### src/rtl/gray_counter_pkg.sv
// Shared definitions for the Gray counter and its neighbours in the Gray-code datapath.
package gray_counter_pkg;

  localparam int DEFAULT_WIDTH = 4;

  typedef enum logic [1:0] {
    OP_HOLD,
    OP_LOAD,
    OP_UP,
    OP_DOWN
  } op_e;

endpackage

### src/rtl/bin_to_gray.sv
// Combinational binary to reflected-Gray converter.
module bin_to_gray
  import gray_counter_pkg::*;
#(
  parameter int WIDTH = DEFAULT_WIDTH
) (
  input  logic [WIDTH-1:0] b,
  output logic [WIDTH-1:0] g
);

  assign g = b ^ (b >> 1);

endmodule

### src/rtl/gray_counter.sv
// Up/down counter with a binary shadow register and a registered reflected-Gray output.
module gray_counter
  import gray_counter_pkg::*;
#(
  parameter int WIDTH = DEFAULT_WIDTH
) (
  input  logic             clk,
  input  logic             rst,
  input  logic             en,
  input  logic             up,
  input  logic             load,
  input  logic [WIDTH-1:0] load_bin,
  output logic [WIDTH-1:0] g,
  output logic             wrap,
  output logic             step
);

  localparam logic [WIDTH-1:0] MAX_B  = '1;
  localparam logic [WIDTH-1:0] ZERO_B = '0;
  localparam logic [WIDTH-1:0] ONE_B  = {{(WIDTH-1){1'b0}}, 1'b1};

  op_e              op;
  logic [WIDTH-1:0] b;
  logic [WIDTH-1:0] next_b;
  logic [WIDTH-1:0] next_g;
  logic             next_wrap;
  logic             next_step;

  // load outranks a step; direction only matters when stepping
  always_comb begin
    op = OP_HOLD;
    if (load) begin
      op = OP_LOAD;
    end else if (en) begin
      op = up ? OP_UP : OP_DOWN;
    end
  end

  always_comb begin
    next_b    = b;
    next_wrap = 1'b0;
    next_step = 1'b0;
    case (op)
      OP_LOAD: next_b = load_bin;
      OP_UP: begin
        next_b    = b + ONE_B;
        next_step = 1'b1;
        next_wrap = (b == MAX_B);
      end
      OP_DOWN: begin
        next_b    = b - ONE_B;
        next_step = 1'b1;
        next_wrap = (b == ZERO_B);
      end
      default: ;
    endcase
  end

  bin_to_gray #(.WIDTH(WIDTH)) u_b2g (
    .b (next_b),
    .g (next_g)
  );

  // register stage: g is always taken from the converter on next_b, never from b
  always_ff @(posedge clk or posedge rst) begin
    if (rst) begin
      b    <= '0;
      g    <= '0;
      wrap <= 1'b0;
      step <= 1'b0;
    end else begin
      b    <= next_b;
      g    <= next_g;
      wrap <= next_wrap;
      step <= next_step;
    end
  end

endmodule

### config.mk
export PLATFORM = asap7
export DESIGN_NAME = gray_counter
export DESIGN_NICKNAME = d
export VERILOG_FILES = /design/src/rtl/gray_counter_pkg.sv /design/src/rtl/bin_to_gray.sv /design/src/rtl/gray_counter.sv
export SDC_FILE = /design/constraint.sdc
export NUM_CORES = 1
export LEC_CHECK = 0
export BUFFER_PORTS_ARGS = -buffer_cell BUFx4_ASAP7_75t_R
export CORE_UTILIZATION = 52
export CORNER = BC
export CTS_CLUSTER_SIZE = 16
export DETAILED_ROUTE_END_ITERATION = 7
export GPL_ROUTABILITY_DRIVEN = 0
export PLACE_DENSITY = 0.82
export SLEW_MARGIN = 20
export SYNTH_ARGS = -nofsm -noshare
export SYNTH_HDL_FRONTEND = slang
export SYNTH_SLANG_ARGS = --single-unit
### constraint.sdc
# times in ps, capacitances in fF
create_clock -name clk -period 290 [get_ports clk]
set_input_delay 87 -clock clk [delete_from_list [all_inputs] [get_ports clk]]
set_output_delay 87 -clock clk [all_outputs]
set_load 1 [all_outputs]
Yosys cells after proc, flatten, opt, wreduce, memory -nomap -nowiden --
Index checks and enable logic that the tools add are counted. W data, S select, Z words.
Storage, ports and cells: output and inout bits 6, logic and storage cells 19, register bits 10
Operators by class: mux-type cells 6, add/subtract/negate cells 2, equal/unequal tests 4, bitwise operators 1, reduce and logical (&&, ||, !) cells 2
Operators with widths (count):
- $pmux W4 S3 | 1
- $add A4 B1 Y4 const B | 1
- $eq A2 B2 Y1 const B | 2
- $eq A4 B4 Y1 const B | 1
- $logic_not A4 Y1 | 1
- $mux W2 | 2
- $sub A4 B1 Y4 const B | 1
- $xor A4 B3 Y4 | 1
- $eq A2 B1 Y1 const B | 1
- $mux W1 | 2
- $pmux W1 S2 | 1
- $reduce_or A2 Y1 | 1

Logic depth before layout (Yosys ltp) --
Gate-level depths: netlist of the first run.
word-level depth 6, depth in mapped cells 9, depth with buffers taken out 8

Cells and area by module --
From an unflattened synthesis of the first run, not the netlist that was laid out.
Unflattened totals: cell total of the unflattened synthesis 57, area total of the unflattened synthesis 8.369 um^2
By module, submodules not included:
- gray_counter | cells an instance 53, area each 7.771 um^2, times used 1, seq. area each 3.791 um^2
- bin_to_gray | cells an instance 4, area each 0.598 um^2, times used 1, seq. area each 0.000 um^2

Worst setup path after synthesis of the first run --
OpenSTA, ideal clock, no wires.
path type input -> register, from input load, to register g[0], data arrival time 249.4 ps, data required time 275.3 ps, setup slack 25.9 ps, cell stages on the path 8, buffers on the path 2, path through BUFx3 > OR3x2 > FAx1 > AND2x2 > OR3x1 > OA21x2 > BUFx3 > XOR2x2
On the way: longest elaborated chain between the ends 4, elaborated cells on any way between the ends 6
Ends and longest elaborated chain:
- from (decl) | line gray_counter.sv:11 | input logic load,
- $mux W2 * | line gray_counter.sv:32 | if (load) begin
- $eq A2 B2 Y1 / $eq A2 B1 Y1 (equally long branches) | line gray_counter.sv:43 | case (op)
- $pmux W4 S3 * | line gray_counter.sv:43
- net next_b[1] | line gray_counter.sv:24 | logic [WIDTH-1:0] next_b;
- $xor A4 B3 Y4 * | line bin_to_gray.sv:11 | assign g = b ^ (b >> 1);
- net next_g[0] | line gray_counter.sv:25 | logic [WIDTH-1:0] next_g;
- to (signal assigned) | line gray_counter.sv:73 | g <= next_g;
- to (decl) | line gray_counter.sv:13 | output logic [WIDTH-1:0] g,
The timed path passes the listed nets; every way through them passes the cells marked *.

Worst setup path after layout of the first run --
from input en, to register g[1]
On the way: longest elaborated chain between the ends 5, elaborated cells on any way between the ends 7
Ends and longest elaborated chain:
- from (decl) | line gray_counter.sv:9 | input logic en,
- $mux W2 * | line gray_counter.sv:34 | end else if (en) begin
- $mux W2 * | line gray_counter.sv:32
- $eq A2 B2 Y1 / $eq A2 B1 Y1 (equally long branches) | line gray_counter.sv:43
- $pmux W4 S3 * | line gray_counter.sv:43
- $xor A4 B3 Y4 * | line bin_to_gray.sv:11
- net next_g[1] | line gray_counter.sv:25
Marks and branches as above.

==> results of run 1 <==
## cells in the mapped netlist, drive strengths merged
library cell  instances  area share
INV                  15       0.083
DFFASRHQN             9        0.41
XNOR2                 5       0.097
AND2                  4       0.042
BUF                   4       0.047
OA21                  4       0.049
OR3                   4       0.043
OR4                   3       0.036
AND4                  2       0.024
NAND2                 2       0.021
XOR2                  2       0.040
AO21                  1       0.010
AOI221                1       0.024
FA                    1       0.024
NOR2                  1       0.010
OA31                  1       0.026
OR2                   1       0.010
TIEHI                 1      0.0052
## power by group through the flow
stage,clock [mW],combinational (mW),sequential [mW]
after floorplan,0,0.0416,0.0555
after global placement,0,0.0546,0.0564
after detailed placement,0,0.0552,0.0565
after CTS,0.0340,0.0554,0.0557
after global routing,0.0359,0.0574,0.0562
final,0.0339,0.0550,0.0557
## layout make-up
class                           instances  area, µm²
Clock buffer                            4      0.292
Multi-Input combinational cell         32       3.85
Tap cell                               28      0.816
Timing Repair Buffer                   14       1.43
Tie cell                                9      0.394
Sequential cell                         9       3.41
Fill cell                              86       4.01
Inverter                               15      0.700
## worst max path at each step
| stage | from | endpoint | slack, ps | cells past startpoint |
|---|---|---|---|---|
| final | en | g[1] | 43 | 9 |
| after global routing | en | g[1] | 40 | 9 |
| after CTS | en | g[1] | 44 | 9 |
| after detailed placement | en | g[1] | 14 | 9 |
| after global placement | en | g[1] | 16 | 9 |
| after floorplan | load | g[0] | 26 | 8 |
## metal layers
| metal | track usage | part of all wire | vias to the layer above |
|---|---|---|---|
| M7 | 0 | 0 | - |
| M4 | 0.0217 | 0.12 | 9 |
| M6 | 0 | 0 | 0 |
| M5 | 0.0323 | 0.045 | 0 |
| M3 | 0.112 | 0.53 | 40 |
| M2 | 0.0875 | 0.28 | 312 |
| M1 | - | - | 217 |
## worst reg2reg max path, stage by stage, from the launching register on
cell and delay [ps]:
DFFASRHQNx1 64, FAx1 31, XNOR2x2 31, NAND2x1 9, XNOR2x2 22, OA21x2 20, XNOR2x1 19
## state kept, by name (all words and copies together), names as in the netlist
signal  flops
b           4
g           3
step        1
wrap        1
## logic make-up (layout without fill, tap and decap cells)
logic type                 after synthesis  in the layout  share of synthesized area
AOI/OAI and AO/OA                        7              7                      0.109
DFF                                      9              9                      0.406
other                                    1              9                    0.00521
buffers and inverters                   19             33                      0.130
and+or+nand+nor                         17             17                      0.188
adders and majority gates                1              1                     0.0243
xor gates and xnor gates                 7              7                      0.137
==> results.sh, run 1 <==
export IMPL_m2_length_um=37
export IMPL_synth_distinct_cells=24
export IMPL_finalSetupViolations=0
export IMPL_start_util=0.564
export IMPL_first_pass_iters=2
export IMPL_hold_class="register to register"
export IMPL_vias=578
export IMPL_critPathTopFamily="XOR/XNOR gates"
export IMPL_wl_um=133
export IMPL_numClockSinks=9
export IMPL_synth_area_um2=8.40
export IMPL_p_int_uw=101
export IMPL_synth_yosys_seq_area_share=0.406
export IMPL_cp_common_cell="XNOR2x2"
export IMPL_cap_viol_max_count=0
export IMPL_die_y_um=6.02
export IMPL_reg2reg_to="g[1]"
export IMPL_drc=0
export IMPL_synth_cells=61
export IMPL_setup_tns_ps=0
export IMPL_swShare=0.303
export IMPL_required_ps=304
export IMPL_hold_slack_ps=72.6
export IMPL_combPwrFrac=0.381
export IMPL_cp_end_kind="register"
export IMPL_num_antenna_cells=0
export IMPL_grt_setup_unrepaired="false"
export IMPL_path_cells="BUFx4 -> INVx4 -> OR3x2 -> FAx1 -> XNOR2x2 -> NAND2x1 -> XNOR2x2 -> OA21x2 -> XNOR2x1"
export IMPL_p_clk_frac=0.235
export IMPL_dr_first_iter_drc_count=8
export IMPL_worst_pin_slew_ps=57.1
export IMPL_grt_start_max_net_pins=10
export IMPL_seqPwrFrac=0.385
export IMPL_numCtsBuffers=3
export IMPL_placed_cell_area_um2=10.6
export IMPL_rows=14
export IMPL_skew_ps=1.43
export IMPL_ios=15
export IMPL_m4_length_um=16
export IMPL_grt_first_pass_wirelength_um=229
export IMPL_ir_worst_vdd_mv=3.56
export IMPL_clkTransAtPathRegs_ps=13
export IMPL_design_area_um2=10.9
export IMPL_port_buffers=14
export IMPL_hold_buffers=0
export IMPL_final_util=0.731
export IMPL_crit_buf_inv=2
export IMPL_drive_gt1_frac=0.422
export IMPL_area_delta_synth_final_pct=29.7
export IMPL_mostFrequentLayoutCells="INVx1 (14), BUFx4 (14), DFFASRHQNx1 (9), TIEHIx1 (9)"
export IMPL_fmax_ghz=4.05
export IMPL_holdPathStages=2
export IMPL_via_per_inst=5.21
export IMPL_critPathMaxStageDelay_ps=31
export IMPL_worstSetupPathType="input pin to register"
export IMPL_powerDensity_mw_per_mm2=13300
export IMPL_cts_resized=0
export IMPL_finalHoldViolCount=0
export IMPL_hold_path_end="wrap"
export IMPL_cpMaxStageDelayCell="XNOR2x2"
export IMPL_overflow=0
export IMPL_fin_nets=94
export IMPL_relSlewSlack=0.821
export IMPL_cts_root_buffer_cell="BUFx2"
export IMPL_maxSlewViolCount=0
export IMPL_placeableCoreArea_um2=14.9
export IMPL_min_delay_start="b[3]"
export IMPL_start_kind="input pin"
export IMPL_dieArea_um2=36.2
export IMPL_finalCritPeriodShare=0.851
export IMPL_fin_crit_ps=247
export IMPL_placed_cells=107
export IMPL_p_sw_uw=43.8
export IMPL_rr_startpoint="b[1]"
export IMPL_antenna_left=0
export IMPL_cts_setup_buffers=0
export IMPL_rrSetupSlack_ps=82
export IMPL_gr_usage_all_layers=0.0520
export IMPL_clkLatencyLatePin_ps=28
export IMPL_p_total_uw=145
export IMPL_synth_seq_cells=9
export IMPL_pre_cts_ws_ps=14.5
export IMPL_syn_mean_instance_area_um2=0.138
export IMPL_arrival_ps=261
export IMPL_clk_path_buf_depth=2
export IMPL_wl_m3_um=71
export IMPL_status="completed"
export IMPL_tritoncts="built"
export IMPL_leakage_nw=5.62
export IMPL_die_width_um=6.02
export IMPL_place_hpwl_um=110
export IMPL_fin_ws_ps=43.2
export IMPL_h_tree_depth=1
export IMPL_r2r_worst_path_cells=6
export IMPL_yosys_warnings=1
export IMPL_grt_pass1_vias=608
export IMPL_crit_fanout=7
export IMPL_wire_per_inst_um=1.20
export IMPL_fin_cells=111
No activity file was read; power rests on OpenSTA's default activity.
==> run 2, diff against run 1 <==
CORE_AREA = 1 1 5.1 5.3   (was not set)
CORE_UTILIZATION = not set   (was 52)
DIE_AREA = 0 0 6.1 6.3   (was not set)
PLACE_DENSITY = 0.81   (was 0.82)
clock period = 320 ps   (was 290 ps; I/O delays follow)
==> run 2 against run 1 <==
  * Final area increased by 0.54%
  * Worst setup slack improved by 22 ps
  * Sequential power decreased by 9.3%
  * Non-clock buffer count unchanged
  * Flip-flop and latch count unchanged
  * Via count decreased by 7.1%
  * Worst hold slack got worse by 2.0 ps
  * Power decreased by 9.7%
  * Clock power decreased by 11%
  * Core utilization decreased by 6.3 points
==> results.sh, run 2 (same netlist as run 1, synthesis figures left out) <==
export IMPL_cts_root_buffer_cell="BUFx2"
export IMPL_cp_end_kind="register"
export IMPL_seqPwrFrac=0.387
export IMPL_required_ps=333
export IMPL_rr_startpoint="b[1]"
export IMPL_hold_class="register to register"
export IMPL_fin_nets=94
export IMPL_clk_path_buf_depth=2
export IMPL_min_delay_start="b[3]"
export IMPL_dieArea_um2=38.4
export IMPL_gr_usage_all_layers=0.0448
export IMPL_status="completed"
export IMPL_fin_crit_ps=255
export IMPL_crit_fanout=7
export IMPL_overflow=0
export IMPL_grt_start_max_net_pins=10
export IMPL_cts_resized=0
export IMPL_mostFrequentLayoutCells="INVx1 (14), BUFx4 (14), DFFASRHQNx1 (9), TIEHIx1 (9)"
export IMPL_cts_setup_buffers=0
export IMPL_dr_first_iter_drc_count=0
export IMPL_critPathMaxStageDelay_ps=31
export IMPL_finalCritPeriodShare=0.796
export IMPL_h_tree_depth=1
export IMPL_grt_pass1_vias=552
export IMPL_grt_setup_unrepaired="false"
export IMPL_first_pass_iters=1
export IMPL_finalSetupViolations=0
export IMPL_wl_um=120
export IMPL_nFillCells=102
export IMPL_vias=537
export IMPL_critical_path_startpoint="en"
export IMPL_p_clk_frac=0.232
export IMPL_fmax_ghz=3.93
export IMPL_path_cells="BUFx4 -> INVx4 -> OR3x2 -> FAx1 -> XNOR2x2 -> NAND2x1 -> XNOR2x2 -> OA21x2 -> XNOR2x1"
export IMPL_skew_ps=1.10
export IMPL_start_util=0.512
export IMPL_crit_buf_inv=2
export IMPL_cpMaxStageDelayCell="XNOR2x2"
export IMPL_seq_area_um2=3.41
export IMPL_wire_per_inst_um=1.06
export IMPL_combPwrFrac=0.382
export IMPL_ir_worst_vdd_mv=3.26
export IMPL_largest_reg_flops=4
export IMPL_critPathTopFamily="XOR/XNOR gates"
export IMPL_num_antenna_cells=0
export IMPL_multi_input_area_um2=3.85
export IMPL_cp_common_cell="XNOR2x2"
export IMPL_p_total_uw=131
export IMPL_drc=0
export IMPL_placeableCoreArea_um2=16.4
export IMPL_arrival_ps=268
export IMPL_numCtsBuffers=3
export IMPL_port_buffers=14
export IMPL_grt_first_pass_wirelength_um=212
export IMPL_drive_gt1_frac=0.422
export IMPL_worstSetupPathType="input pin to register"
export IMPL_cap_viol_max_count=0
export IMPL_clkTransAtPathRegs_ps=12
export IMPL_antenna_left=0
export IMPL_wl_m3_um=63
export IMPL_die_y_um=6.30
export IMPL_tritoncts="built"
export IMPL_reg_largest_list="b: 4 flops, g: 3 flops"
export IMPL_numClockSinks=9
export IMPL_rows=15
export IMPL_setup_tns_ps=0
export IMPL_swShare=0.300
export IMPL_worst_pin_slew_ps=59.4
export IMPL_place_hpwl_um=111
export IMPL_p_sw_uw=39.1
export IMPL_m2_length_um=33
export IMPL_start_kind="input pin"
export IMPL_p_int_uw=91.4
export IMPL_maxSlewViolCount=0
export IMPL_via_per_inst=4.75
export IMPL_relSlewSlack=0.814
export IMPL_die_width_um=6.10
export IMPL_ios=15
export IMPL_area_delta_synth_final_pct=30.4
export IMPL_leakage_nw=5.62
export IMPL_finalHoldViolCount=0
export IMPL_m4_length_um=17
export IMPL_powerDensity_mw_per_mm2=11900
export IMPL_top_register="b"
export IMPL_clkLatencyLatePin_ps=28
export IMPL_hold_buffers=0
[run 2: cell counts in the layout (fill, tap and decap cells not counted)]
Identical to the previous run, type by type.
[run 2: worst paths after layout]
path,endpoint,slack [ps],cells past startpoint
setup / recovery,g[1],65,9
hold / removal,wrap,71,2
setup reg to reg,g[1],112,6
hold reg to reg,wrap,71,2
max in group asynchronous,b[2],227,2
min in group asynchronous,g[2],83,2
[run 2: power by group through the flow]
| stage | clock (mW) | combinational [mW] | sequential [mW] |
|---|---|---|---|
| 6_report | 0.0302 | 0.0498 | 0.0505 |
| 5_1_grt | 0.0317 | 0.0518 | 0.0509 |
| 4_1_cts | 0.0304 | 0.0501 | 0.0505 |
| 3_5_place_dp | 0 | 0.0501 | 0.0513 |
| 3_3_place_gp | 0 | 0.0493 | 0.0513 |
| 2_1_floorplan | 0 | 0.0377 | 0.0503 |
[run 2: final cells by class]
class,instances,share of cell area
Multi-Input combinational cell,32,0.352
Sequential cell,9,0.312
Timing Repair Buffer,14,0.130
Tap cell,30,0.0799
Inverter,15,0.0639
Tie cell,9,0.0360
Clock buffer,4,0.0266
[run 2: per-stage QoR]
step	hold slack, ps	cells	util	setup slack [ps]	instance area [µm²]
final	70.6	113	0.668	65.2	10.9
after global routing	71.2	113	0.668	62.4	10.9
after CTS	70.3	113	0.668	65.6	10.9
after detailed placement	69.9	109	0.650	37.1	10.7
after global placement	70.7	109	0.650	39.2	10.7
after floorplan	65.9	69	-	46.9	8.75
[run 2: worst register-to-register path, stage delays in order, from the launching register on]
cell and delay (ps):
DFFASRHQNx1 64, FAx1 32, XNOR2x2 31, NAND2x1 9
XNOR2x2 22, OA21x2 20, XNOR2x1 18
[run 2: per-layer routing]
layer / part of all wire / GRT usage
M2: 0.28 / 0.0699
M5: 0.050 / 0.0305
M7: 0 / 0
M3: 0.53 / 0.0928
M4: 0.14 / 0.0264
M6: 0 / 0
==> run 3, diff against run 2 <==
CORE_AREA = not set   (was 1 1 5.1 5.3)
CORE_UTILIZATION = 52   (was not set)
DIE_AREA = not set   (was 0 0 6.1 6.3)
PLACE_DENSITY = 0.82   (was 0.81)
clock period = 254 ps   (was 320 ps; I/O delays follow)
==> run 3 against run 2 <==
  * Flip-flop and latch count is the same
  * First-iteration DRC count grew 11
  * Power grew 31%
  * Clock-buffer cell count is the same
  * Clock skew grew 0.84 ps
  * Worst hold slack lost 7.7 ps
  * Critical endpoint unchanged
  * Highest routed layer unchanged
==> results.sh, run 3 (same netlist as run 1, synthesis figures left out) <==
export IMPL_status="completed"
export IMPL_reg2reg_to="g[1]"
export IMPL_fin_crit_ps=229
export IMPL_placeableCoreArea_um2=14.9
export IMPL_cts_setup_buffers=0
export IMPL_powerDensity_mw_per_mm2=14900
export IMPL_numCtsBuffers=3
export IMPL_skew_ps=1.94
export IMPL_cp_endpoint="g[1]"
export IMPL_grt_pass1_vias=605
export IMPL_wl_m3_um=85
export IMPL_p_sw_uw=52.6
export IMPL_finalSetupViolations=0
export IMPL_combPwrFrac=0.392
export IMPL_start_kind="input pin"
export IMPL_hold_buffers=0
export IMPL_num_antenna_cells=0
export IMPL_fin_cells=117
export IMPL_critical_path_startpoint="en"
export IMPL_relSlewSlack=0.810
export IMPL_setup_tns_ps=0
export IMPL_top_register="b"
export IMPL_design_area_um2=11.4
export IMPL_fmax_ghz=4.37
export IMPL_maxSlewViolCount=0
export IMPL_die_width_um=6.02
export IMPL_grt_first_pass_wirelength_um=255
export IMPL_fin_nets=100
export IMPL_finalCritPeriodShare=0.901
export IMPL_p_clk_frac=0.234
export IMPL_place_hpwl_um=122
export IMPL_overflow=0
export IMPL_clkTransAtPathRegs_ps=14
export IMPL_dr_first_iter_drc_count=11
export IMPL_grt_setup_unrepaired="false"
export IMPL_grt_start_max_net_pins=10
export IMPL_cp_end_kind="register"
export IMPL_worst_pin_slew_ps=60.7
export IMPL_h_tree_depth=1
export IMPL_port_buffers=14
export IMPL_rr_startpoint="b[1]"
export IMPL_first_pass_iters=2
export IMPL_m2_length_um=46
export IMPL_tritoncts="built"
export IMPL_via_per_inst=5.12
export IMPL_ios=15
export IMPL_largest_reg_flops=4
export IMPL_reg_largest_list="b: 4 flops, g: 3 flops"
export IMPL_m4_length_um=11
export IMPL_worstSetupPathType="input pin to register"
export IMPL_leakage_nw=6.07
export IMPL_gr_usage_all_layers=0.0586
export IMPL_numClockSinks=9
export IMPL_placed_cells=113
export IMPL_seqPwrFrac=0.374
export IMPL_wl_um=150
export IMPL_drive_gt1_frac=0.461
export IMPL_die_y_um=6.02
export IMPL_rrSetupSlack_ps=43
export IMPL_mostFrequentLayoutCells="INVx1 (14), BUFx4 (14), DFFASRHQNx1 (9), TIEHIx1 (9), BUFx3 (6)"
export IMPL_start_util=0.564
export IMPL_required_ps=268
export IMPL_clkLatencyLatePin_ps=29
export IMPL_area_delta_synth_final_pct=35.9
export IMPL_crit_fanout=3
export IMPL_p_int_uw=118
export IMPL_cts_resized=0
export IMPL_p_total_uw=170
export IMPL_finalHoldViolCount=0
export IMPL_vias=599
export IMPL_antenna_left=0
export IMPL_rows=14
export IMPL_swShare=0.308
export IMPL_wire_per_inst_um=1.28
export IMPL_placed_cell_area_um2=11.1
export IMPL_r2r_worst_path_cells=6
export IMPL_hold_class="input pin to asynchronous set/reset pin"
export IMPL_arrival_ps=243
export IMPL_hold_slack_ps=62.8
export IMPL_cts_root_buffer_cell="BUFx2"
export IMPL_ir_worst_vdd_mv=3.22
export IMPL_cap_viol_max_count=0
export IMPL_drc=0
export IMPL_dieArea_um2=36.2
export IMPL_clk_path_buf_depth=2
-- run 3: cell count changes in the layout (fill, tap and decap cells not counted), sizes merged --
cell  change
BUF       +6
-- run 3: how the worst min path moves through the flow --
stage,startpoint,end,slack (ps),depth (start not counted)
floorplan,b[3],wrap,66,2
global placement,b[3],wrap,70,2
detailed placement,b[3],wrap,70,2
CTS,rst,b[2],64,2
global route,rst,g[1],64,2
finish,rst,b[2],63,2
-- run 3: layout make-up --
class / instances / area, µm²
Multi-Input combinational cell: 32 / 3.85
Fill cell: 88 / 3.48
Sequential cell: 9 / 3.41
Timing Repair Buffer: 20 / 1.95
Tap cell: 28 / 0.816
Inverter: 15 / 0.700
Tie cell: 9 / 0.394
Clock buffer: 4 / 0.292
-- run 3: per-layer routing --
metal,vias up,global-route usage,share of wire
M4,11,0.0169,0.073
M5,0,0.0347,0.040
M2,330,0.106,0.31
M6,0,0,0
M3,29,0.127,0.57
M1,229,-,-
M7,-,0,0
-- run 3: critical path: stages --
cell,delay (ps)
BUFx4,17
INVx4,5
OR3x2,25
FAx1,19
XNOR2x2,31
NAND2x1,9
XNOR2x2,22
OA21x2,21
XNOR2x1,18
-- run 3: power groups by stage --
stage | Clock (mW) | Sequential, mW | Combinational, mW
2_1_floorplan | 0 | 0.0634 | 0.0475
3_3_place_gp | 0 | 0.0646 | 0.0654
3_5_place_dp | 0 | 0.0647 | 0.0668
4_1_cts | 0.0393 | 0.0637 | 0.0671
5_1_grt | 0.0416 | 0.0643 | 0.0695
6_report | 0.0400 | 0.0637 | 0.0668
-- run 3: stage by stage --
step | utilization | setup WS, ps
after floorplan | - | 0.743
after global placement | 0.747 | -0.278
after detailed placement | 0.747 | -2.92
after CTS | 0.766 | 25.9
after global routing | 0.766 | 21.9
final | 0.766 | 25.3
